File: src/rtl/key_request_if.sv
// Pedestrian key bundle: raw key and sequencer ack in, debounced level, press events and
// the held pedestrian request out.
interface key_request_if;
    logic key_n;
    logic req_ack;
    logic key_level;
    logic short_pulse;
    logic long_pulse;
    logic ped_req;

    // Driver side: the button and the light sequencer
    modport master (
        output key_n,
        output req_ack,
        input  key_level,
        input  short_pulse,
        input  long_pulse,
        input  ped_req
    );

    // Controller side
    modport slave (
        input  key_n,
        input  req_ack,
        output key_level,
        output short_pulse,
        output long_pulse,
        output ped_req
    );
endinterface

File: src/rtl/key_request_ctrl.sv
// Pedestrian push-button front end: synchronises and debounces the active-low key, classifies
// each press as short or long, and holds a pedestrian request until the sequencer acks it.
module key_request_ctrl #(
    parameter int unsigned DEBOUNCE_CYCLES = 640000,
    parameter int unsigned LONG_CYCLES     = 64000000,
    parameter int unsigned CNT_W           = 32
) (
    input  logic         sys_clk,
    input  logic         sys_rst_n,
    key_request_if.slave bus
);

    typedef enum logic [1:0] {
        StIdle,
        StPress,
        StLongHeld
    } state_e;

    localparam logic [CNT_W-1:0] DbLast   = CNT_W'(DEBOUNCE_CYCLES - 1);
    localparam logic [CNT_W-1:0] HoldLast = CNT_W'(LONG_CYCLES - 1);
    localparam logic [CNT_W-1:0] CntOne   = CNT_W'(1);

    logic [1:0]       r_sync;
    logic             w_key_sync;
    logic [CNT_W-1:0] r_db_cnt;
    logic             r_key_level;

    state_e           r_state;
    state_e           w_state_nxt;
    logic [CNT_W-1:0] r_hold_cnt;
    logic [CNT_W-1:0] w_hold_nxt;
    logic             r_short;
    logic             w_short_nxt;
    logic             r_long;
    logic             w_long_nxt;
    logic             r_ped_req;

    assign w_key_sync = r_sync[1];

    // Two-flop synchroniser; resets to "released" so a held key must debounce again
    always_ff @(posedge sys_clk or negedge sys_rst_n) begin
        if (!sys_rst_n) begin
            r_sync <= 2'b11;
        end else begin
            r_sync <= {r_sync[0], bus.key_n};
        end
    end

    // Debounce: accept a new level only after it differs from key_level for DEBOUNCE_CYCLES
    always_ff @(posedge sys_clk or negedge sys_rst_n) begin
        if (!sys_rst_n) begin
            r_db_cnt    <= '0;
            r_key_level <= 1'b1;
        end else if (w_key_sync == r_key_level) begin
            r_db_cnt <= '0;
        end else if (r_db_cnt == DbLast) begin
            r_key_level <= w_key_sync;
            r_db_cnt    <= '0;
        end else begin
            r_db_cnt <= r_db_cnt + CntOne;
        end
    end

    // Press classifier state, hold counter and registered event pulses
    always_ff @(posedge sys_clk or negedge sys_rst_n) begin
        if (!sys_rst_n) begin
            r_state    <= StIdle;
            r_hold_cnt <= '0;
            r_short    <= 1'b0;
            r_long     <= 1'b0;
        end else begin
            r_state    <= w_state_nxt;
            r_hold_cnt <= w_hold_nxt;
            r_short    <= w_short_nxt;
            r_long     <= w_long_nxt;
        end
    end

    // Next-state logic; a release seen in PRESS wins over reaching the long threshold
    always_comb begin
        w_state_nxt = r_state;
        w_hold_nxt  = r_hold_cnt;
        w_short_nxt = 1'b0;
        w_long_nxt  = 1'b0;
        case (r_state)
            StIdle: begin
                if (!r_key_level) begin
                    w_state_nxt = StPress;
                    w_hold_nxt  = '0;
                end
            end
            StPress: begin
                if (r_key_level) begin
                    w_short_nxt = 1'b1;
                    w_state_nxt = StIdle;
                end else if (r_hold_cnt == HoldLast) begin
                    w_long_nxt  = 1'b1;
                    w_state_nxt = StLongHeld;
                end else begin
                    w_hold_nxt = r_hold_cnt + CntOne;
                end
            end
            StLongHeld: begin
                // Counter frozen: one long pulse per press, however long it is held
                if (r_key_level) begin
                    w_state_nxt = StIdle;
                end
            end
            default: begin
                w_state_nxt = StIdle;
            end
        endcase
    end

    // Request latch: cancel beats set, and a fresh short press survives a same-cycle ack
    always_ff @(posedge sys_clk or negedge sys_rst_n) begin
        if (!sys_rst_n) begin
            r_ped_req <= 1'b0;
        end else if (r_long) begin
            r_ped_req <= 1'b0;
        end else if (r_short) begin
            r_ped_req <= 1'b1;
        end else if (r_ped_req && bus.req_ack) begin
            r_ped_req <= 1'b0;
        end
    end

    assign bus.key_level   = r_key_level;
    assign bus.short_pulse = r_short;
    assign bus.long_pulse  = r_long;
    assign bus.ped_req     = r_ped_req;

endmodule

File: src/flat_wrapper.sv
// flat-port wrapper written by rule: the top's interface ports become plain ports
module key_request_ctrl_flat 
#(
    parameter int unsigned DEBOUNCE_CYCLES = 640000,
    parameter int unsigned LONG_CYCLES     = 64000000,
    parameter int unsigned CNT_W           = 32
)
  (sys_clk, sys_rst_n, bus_key_n, bus_req_ack, bus_key_level, bus_short_pulse, bus_long_pulse, bus_ped_req);
  key_request_if bus_i ();
  input  logic sys_clk;
  input  logic sys_rst_n;
  input wire logic [$bits(bus_i.key_n)-1:0] bus_key_n;
  input wire logic [$bits(bus_i.req_ack)-1:0] bus_req_ack;
  output wire logic [$bits(bus_i.key_level)-1:0] bus_key_level;
  output wire logic [$bits(bus_i.short_pulse)-1:0] bus_short_pulse;
  output wire logic [$bits(bus_i.long_pulse)-1:0] bus_long_pulse;
  output wire logic [$bits(bus_i.ped_req)-1:0] bus_ped_req;
  assign bus_i.key_n = bus_key_n;
  assign bus_i.req_ack = bus_req_ack;
  assign bus_key_level = bus_i.key_level;
  assign bus_short_pulse = bus_i.short_pulse;
  assign bus_long_pulse = bus_i.long_pulse;
  assign bus_ped_req = bus_i.ped_req;
  key_request_ctrl #(.DEBOUNCE_CYCLES(DEBOUNCE_CYCLES), .LONG_CYCLES(LONG_CYCLES), .CNT_W(CNT_W)) u_core (.sys_clk(sys_clk), .sys_rst_n(sys_rst_n), .bus(bus_i));
endmodule
File: config.mk
export PLATFORM = ihp-sg13g2
export DESIGN_NAME = key_request_ctrl_flat
export DESIGN_NICKNAME = d
export VERILOG_FILES = /design/src/rtl/key_request_if.sv /design/src/rtl/key_request_ctrl.sv /design/src/flat_wrapper.sv
export SDC_FILE = /design/constraint.sdc
export NUM_CORES = 1
export LEC_CHECK = 0
export ABC_AREA = 0
export BUFFER_PORTS_ARGS = -buffer_cell sg13g2_buf_2
export CAP_MARGIN = 0
export CORE_MARGIN = 25
export CORE_UTILIZATION = 40
export CTS_CLUSTER_DIAMETER = 100
export DETAILED_ROUTE_END_ITERATION = 10
export PLACE_DENSITY = 0.54
export REMOVE_ABC_BUFFERS = 1
export SLEW_MARGIN = 20
export SYNTH_ARGS = -nofsm -noshare
export SYNTH_HDL_FRONTEND = slang
export SYNTH_SLANG_ARGS = --single-unit
File: constraint.sdc
create_clock -name sys_clk -period 1.5 [get_ports sys_clk]
set_input_delay 0.3 -clock sys_clk [delete_from_list [all_inputs] [get_ports sys_clk]]
set_output_delay 0.3 -clock sys_clk [all_outputs]
set_load 0.01 [all_outputs]
==> flow_summary.ini, run 1 <==
[timing]
hold_viol = 0
rsz0062_at_grt = false
fmax_mhz = 732.4
finalMaxSlewViolations = 0
setup_viol_count_final = 0
slew_headroom_pct = 87.09
tns_ns = 0
drv_fanout = 1
tightest_slew_ns = 0.3237
post-route-period-util_pct = 91.02
fin_crit_ns = 1.365
finClkSkew_ns = 0.003307

[outcome]
violations = fanout limit
status = complete, but fails checks

[worst_setup_path]
critPathMaxStageDelay_ns = 0.25
crit_path_max_fanout = 8
r2r_end = u_core.r_hold_cnt[31]
regToRegSetupSlack_ns = 0.13
crit_chain = and4_1, and4_1, nand4_1, buf_1, or3_1, a21oi_1
crit_path_frequent_cell = and4_1
worstRegToRegCells = 6
cp-start-kind = flop
slowest_stage = dfrbpq_1
required_ns = 1.70
crit_path_end_kind = flop
critical_path_class = reg2reg
rr_startpoint = u_core.r_hold_cnt[0]
worst-endpoint-arrival_ns = 1.57
cp_num_buf_inv = 1
critPathTopFamily = simple AND/OR/NAND/NOR gates

[global_route]
grt_pass1_vias = 3186
grt_max_degree = 17
grt_first_pass_wirelength_mm = 18.74
grt_overflow = 0
antenna_found_initial = 0
grt_util_all_layers_pct = 4.837

[die]
start_util_pct = 40.71
die_w_um = 180.2
rows = 34
core_um2 = 16660
dieArea_um2 = 32470
die_y_um = 180.2
io_pins = 8
tap_cells = 0

[yosys]
ys_warn_count = 1
ys_seq_elements = 72
synth_compound_area_share_pct = 9.178
synth_top_area_share_pct = 52.02
ys_seq_area_share_pct = 52.02
synthTopCellsByArea = dfrbpq_1, nor2_1, o21ai_1, xor2_1, nand4_1
synth-simple-area-share_pct = 27.75
ys_types = 30
syn_area_um2 = 6780
syn_inst = 403
synthMuxAreaShare_pct = 1.338
synth_xor_area_share_pct = 6.850
synth_area_per_cell_um2 = 16.82
yosysTopAreaCell = dfrbpq_1
synth_comb_area_leader = simple AND/OR/NAND/NOR gates

[hold_path]
whs_path_depth = 2
hold_start = bus_key_n
hp-class = in2reg
min_to = u_core.r_sync[0]

[final_layout]
fin_util_pct = 45.45
n_antenna_cell = 0
final_cell_area_um2 = 7570
final_cell_mix = dfrbpq_1, nor2_1, buf_1
syn2layout_area_growth_pct = 11.64
nNetsFinal = 471
drive_gt1_share_pct = 8.034
filler_cell_count = 1011
layout_commonest_cell = dfrbpq_1

[power]
pwr-share-comb_pct = 1.4
peakVddDrop_mv = 9.613
switching_share_pct = 14.26
clkPwrFrac_pct = 33.6
p_leak_nw = 596.3
internal-power_w = 0.003436
p_sw_w = 0.0005717
p_seq_share_pct = 65.0
power_density_nw_per_um2 = 529.6

[routing]
drtIter0Drc = 92
drt_first_pass_iters = 4
drc = 0
wl_mm = 11.01
vias = 2996
wl_per_cell_um = 23.28
vias_per_cell = 6.334
ant_nets = 0

[job]
cap_violations = 0

[clock_tree]
clkTransAtPathRegs_ns = 0.03
clk_latency_ns = 0.33
clk_path_buf_depth = 2
cts_buffers = 17
cts_root_buffer = buf_4
cts_hold_buf = 0
clock-sinks = 72
h-tree-depth = 4
cts_tree = done

[placed_design]
portBuffers = 7
dp_hpwl_mm = 8.208
place.gp.congestion = 0.4667
placed_cell_area_um2 = 7105
[metrics by stage]
stage | setup WS (ns) | std cells | power (W) | hold WS [ns]
final | 0.1347 | 473 | 0.004009 | 0.07170
after global routing | 0.003558 | 473 | 0.004135 | 0.03924
after CTS | 0.07717 | 472 | 0.004037 | 0.06172
after detailed placement | 0.1061 | 447 | 0.002690 | 0.1842
after global placement | 0.1360 | 447 | 0.002690 | 0.1862
after floorplan | 0.005002 | 389 | 0.002648 | 0.1836
[cells in the mapped netlist]
| master | n |
|---|---|
| a21o_1 | 8 |
| a21oi_1 | 16 |
| a221oi_1 | 2 |
| a22oi_1 | 1 |
| and2_1 | 14 |
| and3_1 | 3 |
| and4_1 | 3 |
| buf_1 | 11 |
| buf_2 | 1 |
| buf_4 | 2 |
| dfrbpq_1 | 72 |
| inv_1 | 14 |
| mux2_1 | 5 |
| nand2_1 | 23 |
| nand2_2 | 1 |
| nand2b_1 | 7 |
| nand3_1 | 27 |
| nand3b_1 | 4 |
| nand4_1 | 24 |
| nor2_1 | 58 |
| nor2b_1 | 8 |
| nor3_1 | 3 |
| nor4_1 | 9 |
| nor4_2 | 4 |
| o21ai_1 | 37 |
| or2_1 | 4 |
| or3_1 | 7 |
| or4_1 | 3 |
| xnor2_1 | 12 |
| xor2_1 | 20 |
[how the worst max path moves through the flow]
| stage | slack, ns | start | endpoint | cells past startpoint |
|---|---|---|---|---|
| 5_1_grt | 0.004 | u_core.r_db_cnt[0] | u_core.r_db_cnt[13] | 7 |
| 4_1_cts | 0.08 | u_core.r_db_cnt[0] | u_core.r_db_cnt[25] | 7 |
| 6_report | 0.13 | u_core.r_hold_cnt[0] | u_core.r_hold_cnt[31] | 6 |
| 3_5_place_dp | 0.11 | u_core.r_db_cnt[0] | u_core.r_db_cnt[23] | 7 |
| 2_1_floorplan | 0.005 | u_core.r_hold_cnt[0] | u_core.r_hold_cnt[31] | 5 |
| 3_3_place_gp | 0.14 | u_core.r_hold_cnt[0] | u_core.r_hold_cnt[8] | 6 |
[kinds of logic after synthesis]
family,count (synthesis)
mux,5
buf+inv,28
compound gates,64
simple gates,202
flops,72
xor+xnor,32
[registers in the layout, indices dropped and copies added, names as in the netlist]
register	count
u_core.r_sync	2
u_core.r_db_cnt	32
u_core.r_state	2
u_core.r_hold_cnt	32
u_core.bus.long_pulse	1
u_core.bus.key_level	1
u_core.bus.ped_req	1
u_core.bus.short_pulse	1
[metal layers]
| metal | global-route usage, % | wire length, µm | share of wire, % |
|---|---|---|---|
| Metal2 | 11.46 | 5714 | 52 |
| Metal5 | 0 | 0 | 0 |
| Metal3 | 8.218 | 5203 | 47 |
| Metal4 | 0 | 93 | 0.84 |
[power by group through the flow]
stage                     registers [W]  logic [W]  clock network, W
after floorplan                 0.00263  0.0000136                 0
after global placement          0.00263  0.0000559                 0
after detailed placement        0.00263  0.0000560                 0
after CTS                       0.00261  0.0000563           0.00137
after global routing            0.00260  0.0000616           0.00147
final                           0.00261  0.0000545           0.00135
[what timing repair did]
item	in CTS	in global routing
setup buffers	0	1
setup endpoints to repair	0	13
gates resized for setup	0	4
[area by class of cell]
cell class / instances / area [µm²] / share of cell area, %
clock inverters: 8 / 43.55 / 0.5753
clock buffers: 17 / 391.9 / 5.177
repair buffers: 59 / 460.9 / 6.088
inverters: 14 / 76.20 / 1.007
multi-input cells: 303 / 3070 / 40.56
flip-flops and latches: 72 / 3527 / 46.60
No activity file was read; power rests on OpenSTA's default activity.
==> inputs of run 2 (changes only) <==
- GPL_TIMING_DRIVEN: default -> 0
==> run 2 against run 1 <==
  * The flow still finishes with violations (fanout limit)
  * Design area rose by 0.38%
  * Via count shrank 0.10%
  * Global-route usage rose by 0.14 points
  * Largest cell class unchanged
  * Total power is 0.37% higher
  * Largest power group unchanged
  * Flip-flop and latch count stayed put
  * Count of clock-buffer cells in the layout unchanged
  * First-iteration DRC count is 14% higher
  * Critical endpoint unchanged
  * Critical path depth grew 2
==> flow_summary.ini, run 2 (same netlist as run 1, synthesis figures left out) <==
[outcome]
status = complete, but fails checks
violations = fanout limit

[worst_setup_path]
crit_path_max_fanout = 8
required_ns = 1.70
crit_start = u_core.r_hold_cnt[0]
worst-endpoint-arrival_ns = 1.62
critical_path_class = reg2reg
rr_startpoint = u_core.r_hold_cnt[0]
crit_path_end_kind = flop
cp-start-kind = flop

[final_layout]
reg_top3 = u_core.r_db_cnt: 32 flops, u_core.r_hold_cnt: 32 flops
final_cell_mix = dfrbpq_1, nor2_1, buf_1
syn2layout_area_growth_pct = 12.07
nNetsFinal = 466
filler_cell_count = 978
n_antenna_cell = 0
multi_input_area_um2 = 3094
seqCellArea_um2 = 3531
final_cell_area_um2 = 7599
drive_gt1_share_pct = 9.615
layout_commonest_cell = dfrbpq_1

[die]
core_um2 = 16660
die_w_um = 180.2
tap_cells = 0
die_y_um = 180.2
dieArea_um2 = 32470
io_pins = 8
rows = 34
start_util_pct = 40.71

[clock_tree]
h-tree-depth = 4
clock-sinks = 72
cts_buffers = 17
cts_root_buffer = buf_4
clkTransAtPathRegs_ns = 0.03
clk_path_buf_depth = 2
cts_tree = done
clk_latency_ns = 0.33
cts_hold_buf = 0

[placed_design]
placed_cell_area_um2 = 6958
dp_slack_ns = -0.4629
dp_hpwl_mm = 8.040
portBuffers = 7
place.gp.congestion = 0.4703

[global_route]
grt_max_degree = 17
antenna_found_initial = 0
metal4_usage_pct = 0
grt_overflow = 0
metal3_usage_pct = 8.386
grt_first_pass_wirelength_mm = 19.06
grt_util_all_layers_pct = 4.979
grtUsagemetal2_pct = 11.89
top_usage_layer = Metal2
grt_pass1_vias = 3128

[timing]
drv_fanout = 1
post-route-period-util_pct = 94.33
fin_ws_ns = 0.08499
finClkSkew_ns = 0.005156
setup_viol_count_final = 0
tightest_slew_ns = 0.3708
hold_ws_ns = 0.07240
hold_viol = 0
fin_crit_ns = 1.415
tns_ns = 0
slew_headroom_pct = 85.21
finalMaxSlewViolations = 0
fmax_mhz = 706.7

[routing]
drtIter0Drc = 105
ant_nets = 0
drt_first_pass_iters = 4
drc = 0
drt-metal2-wl_mm = 6.025
wl_mm = 11.60
wl_per_cell_um = 24.79
metal3_length_mm = 5.347
wl_metal4_um = 227
vias_per_cell = 6.395
vias = 2993

[power]
finalPower_w = 0.004024
power_density_nw_per_um2 = 529.5
p_leak_nw = 602.6
peakVddDrop_mv = 6.115

[hold_path]
hp-class = in2reg
hold_start = bus_key_n

[job]
cap_violations = 0
==> run 2: cell count changes in the layout (fill, tap and decap cells not counted) <==
cell / delta
and4_1: -1
nor3_1: -3
nor3_2: +3
buf_4: +4
dfrbpq_2: +2
buf_2: -4
and4_2: +1
buf_8: +1
buf_1: -6
dfrbpq_1: -2
==> run 2: path summary, 6_finish.rpt <==
kind,endpoint,slack [ns],cells past startpoint
setup / recovery,u_core.r_hold_cnt[31],0.08,8
hold / removal,u_core.r_sync[0],0.07,2
setup reg to reg,u_core.r_hold_cnt[31],0.08,8
hold reg to reg,u_core.r_sync[1],0.19,0
max in group asynchronous,u_core.r_db_cnt[14],0.62,4
min in group asynchronous,u_core.r_hold_cnt[8],0.46,3
==> run 2: metrics by stage <==
step	std cells	utilization [%]
4_1_cts	461	44.98
5_1_grt	468	45.62
6_report	468	45.62
3_3_place_gp	396	40.38
3_5_place_dp	428	41.78
2_1_floorplan	389	-
==> run 2: cell type report <==
class | count | area share, %
flip-flops and latches | 72 | 46.47
multi-input cells | 303 | 40.71
repair buffers | 54 | 6.089
clock buffers | 17 | 5.158
inverters | 14 | 1.003
clock inverters | 8 | 0.5731
==> run 2: timing repair <==
action / CTS / global route
resized for setup: 5 / 11
setup endpoints to repair: 42 / 40
setup buffers: 9 / 7
pin swaps: 6 / 3
==> run 2: critical path: stages (launching register included) <==
cell	delay (ns)
dfrbpq_2	0.22
and4_1	0.17
buf_4	0.12
and4_2	0.18
buf_4	0.12
nand4_1	0.12
buf_4	0.13
or3_1	0.15
a21oi_1	0.07
==> run 2: layer usage <==
layer | share of wire [%] | vias up
Metal1 | - | 1599
Metal2 | 52 | 1358
Metal3 | 46 | 36
Metal4 | 2.0 | 0
Metal5 | 0 | -
==> run 2: report_power, final <==
group	total (W)	internal [W]	switching, W
sequential	0.00261	0.00260	0.00000534
combinational	0.0000548	0.0000136	0.0000411
clock	0.00136	0.000819	0.000542
total	0.00402	0.00343	0.000588
==> inputs of run 3 (changes only) <==
- CORE_UTILIZATION: 40 -> 45
- PLACE_DENSITY: 0.54 -> 0.6
==> run 3 against run 2 <==
  * The run still ends with fanout limit unresolved
  * Critical path type unchanged
  * Count of clock-buffer cells in the layout stayed put
  * Combinational power is 1% higher
  * Design area is 0.29% lower
  * Fmax is 1.1% higher
==> flow_summary.ini, run 3 (same netlist as run 1, synthesis figures left out) <==
[outcome]
status = complete, but fails checks
violations = fanout limit

[timing]
drv_fanout = 1
finalMaxSlewViolations = 0
post-route-period-util_pct = 93.27
setup_viol_count_final = 0
hold_viol = 0
slew_headroom_pct = 84.03
finClkSkew_ns = 0.004515
fmax_mhz = 714.8
rsz0062_at_grt = true
tightest_slew_ns = 0.4004
fin_crit_ns = 1.399

[global_route]
grt_first_pass_wirelength_mm = 19.12
grt_pass1_vias = 3080
grt_util_all_layers_pct = 5.568
grt_overflow = 0
antenna_found_initial = 0
grt_max_degree = 17

[placed_design]
portBuffers = 7
place.gp.congestion = 0.4582
placed_cells = 428
dp_hpwl_mm = 8.265

[die]
io_pins = 8
tap_cells = 0
rows = 32
die_w_um = 172.8
core_um2 = 14750
die_y_um = 172.8
dieArea_um2 = 29840
start_util_pct = 45.98

[routing]
ant_nets = 0
drt_first_pass_iters = 4
wl_mm = 11.57
drc = 0
vias = 3100
drtIter0Drc = 166
vias_per_cell = 6.667
wl_per_cell_um = 24.89

[clock_tree]
clock-sinks = 72
cts_tree = done
cts_root_buffer = buf_4
clkTransAtPathRegs_ns = 0.03
clk_latency_ns = 0.33
cts_hold_buf = 0
clk_path_buf_depth = 2
cts_buffers = 17
h-tree-depth = 4

[worst_setup_path]
cp_num_buf_inv = 2
crit_start = u_core.r_hold_cnt[15]
rr_startpoint = u_core.r_hold_cnt[15]
worst-endpoint-arrival_ns = 1.59
crit_chain = buf_1, nor2b_1, nand4_1, nor4_2, buf_2, o21ai_1, o21ai_1
critPathMaxStageDelay_ns = 0.24
crit_path_end_kind = flop
crit_path_max_fanout = 8
required_ns = 1.70
cp-start-kind = flop
crit_path_frequent_cell = o21ai_1
critPathTopFamily = simple AND/OR/NAND/NOR gates
critical_path_class = reg2reg
slowest_stage = nor4_2

[power]
p_leak_nw = 476.9
peakVddDrop_mv = 4.403
power_density_nw_per_um2 = 529.5
finalPower_w = 0.004012

[hold_path]
hp-class = in2reg
hold_start = bus_key_n

[final_layout]
final_cell_mix = dfrbpq_1, nor2_1, o21ai_1
fin_util_pct = 51.38
reg_top3 = u_core.r_db_cnt: 32 flops, u_core.r_hold_cnt: 32 flops
nNetsFinal = 463
layout_commonest_cell = dfrbpq_1
drive_gt1_share_pct = 10.54
layout.cells.non_filler = 465
syn2layout_area_growth_pct = 11.75
filler_cell_count = 866
n_antenna_cell = 0

[job]
cap_violations = 0
-- run 3: worst register-to-register path: stages, from the launching register on --
cell	delay, ns
dfrbpq_1	0.19
buf_1	0.17
nor2b_1	0.14
nand4_1	0.21
nor4_2	0.24
buf_2	0.19
o21ai_1	0.09
o21ai_1	0.04
-- run 3: where the power goes --
part	switching, W	internal [W]
sequential	0.00000494	0.00260
combinational	0.0000417	0.0000136
clock	0.000530	0.000818
-- run 3: final timing paths --
path | endpoint | cells after the start | slack (ns)
setup reg to reg | u_core.r_hold_cnt[1] | 7 | 0.10
min in group asynchronous | u_core.r_hold_cnt[31] | 3 | 0.48
max in group asynchronous | u_core.r_db_cnt[18] | 5 | 0.40
setup / recovery | u_core.r_hold_cnt[1] | 7 | 0.10
hold reg to reg | u_core.r_sync[1] | 0 | 0.20
hold / removal | u_core.r_sync[0] | 2 | 0.08
-- run 3: area by class of cell --
| type | instances | area (µm²) | area share, % |
|---|---|---|---|
| clock buffer | 17 | 391.9 | 5.172 |
| sequential | 72 | 3536 | 46.67 |
| inverter | 14 | 76.20 | 1.006 |
| clock inverter | 8 | 43.55 | 0.5747 |
| timing repair buffer | 51 | 440.9 | 5.819 |
| multi-input combinational | 303 | 3088 | 40.76 |
-- run 3: metal layers --
layer	routed length, µm	global-route usage [%]
Metal5	0	0
Metal2	6206	14.55
Metal3	4852	8.343
Metal4	513	0.1075
-- run 3: stage by stage --
step                      hold slack [ns]  setup TNS, ns  setup slack, ns  instance area (µm²)
after floorplan                    0.1836              0         0.005002                 6662
after global placement             0.1948         -8.769          -0.4290                 6726
after detailed placement           0.1949         -4.082          -0.4505                 6958
after CTS                         0.05987              0          0.01239                 7493
after global routing              0.05125       -0.02748         -0.01949                 7577
final                             0.07525              0           0.1009                 7577
-- run 3: timing repair --
| action | in CTS | in global routing |
|---|---|---|
| setup buffers | 7 | 5 |
| gates resized for setup | 9 | 12 |
| pin swaps | 6 | 5 |
| setup endpoints to repair | 34 | 28 |
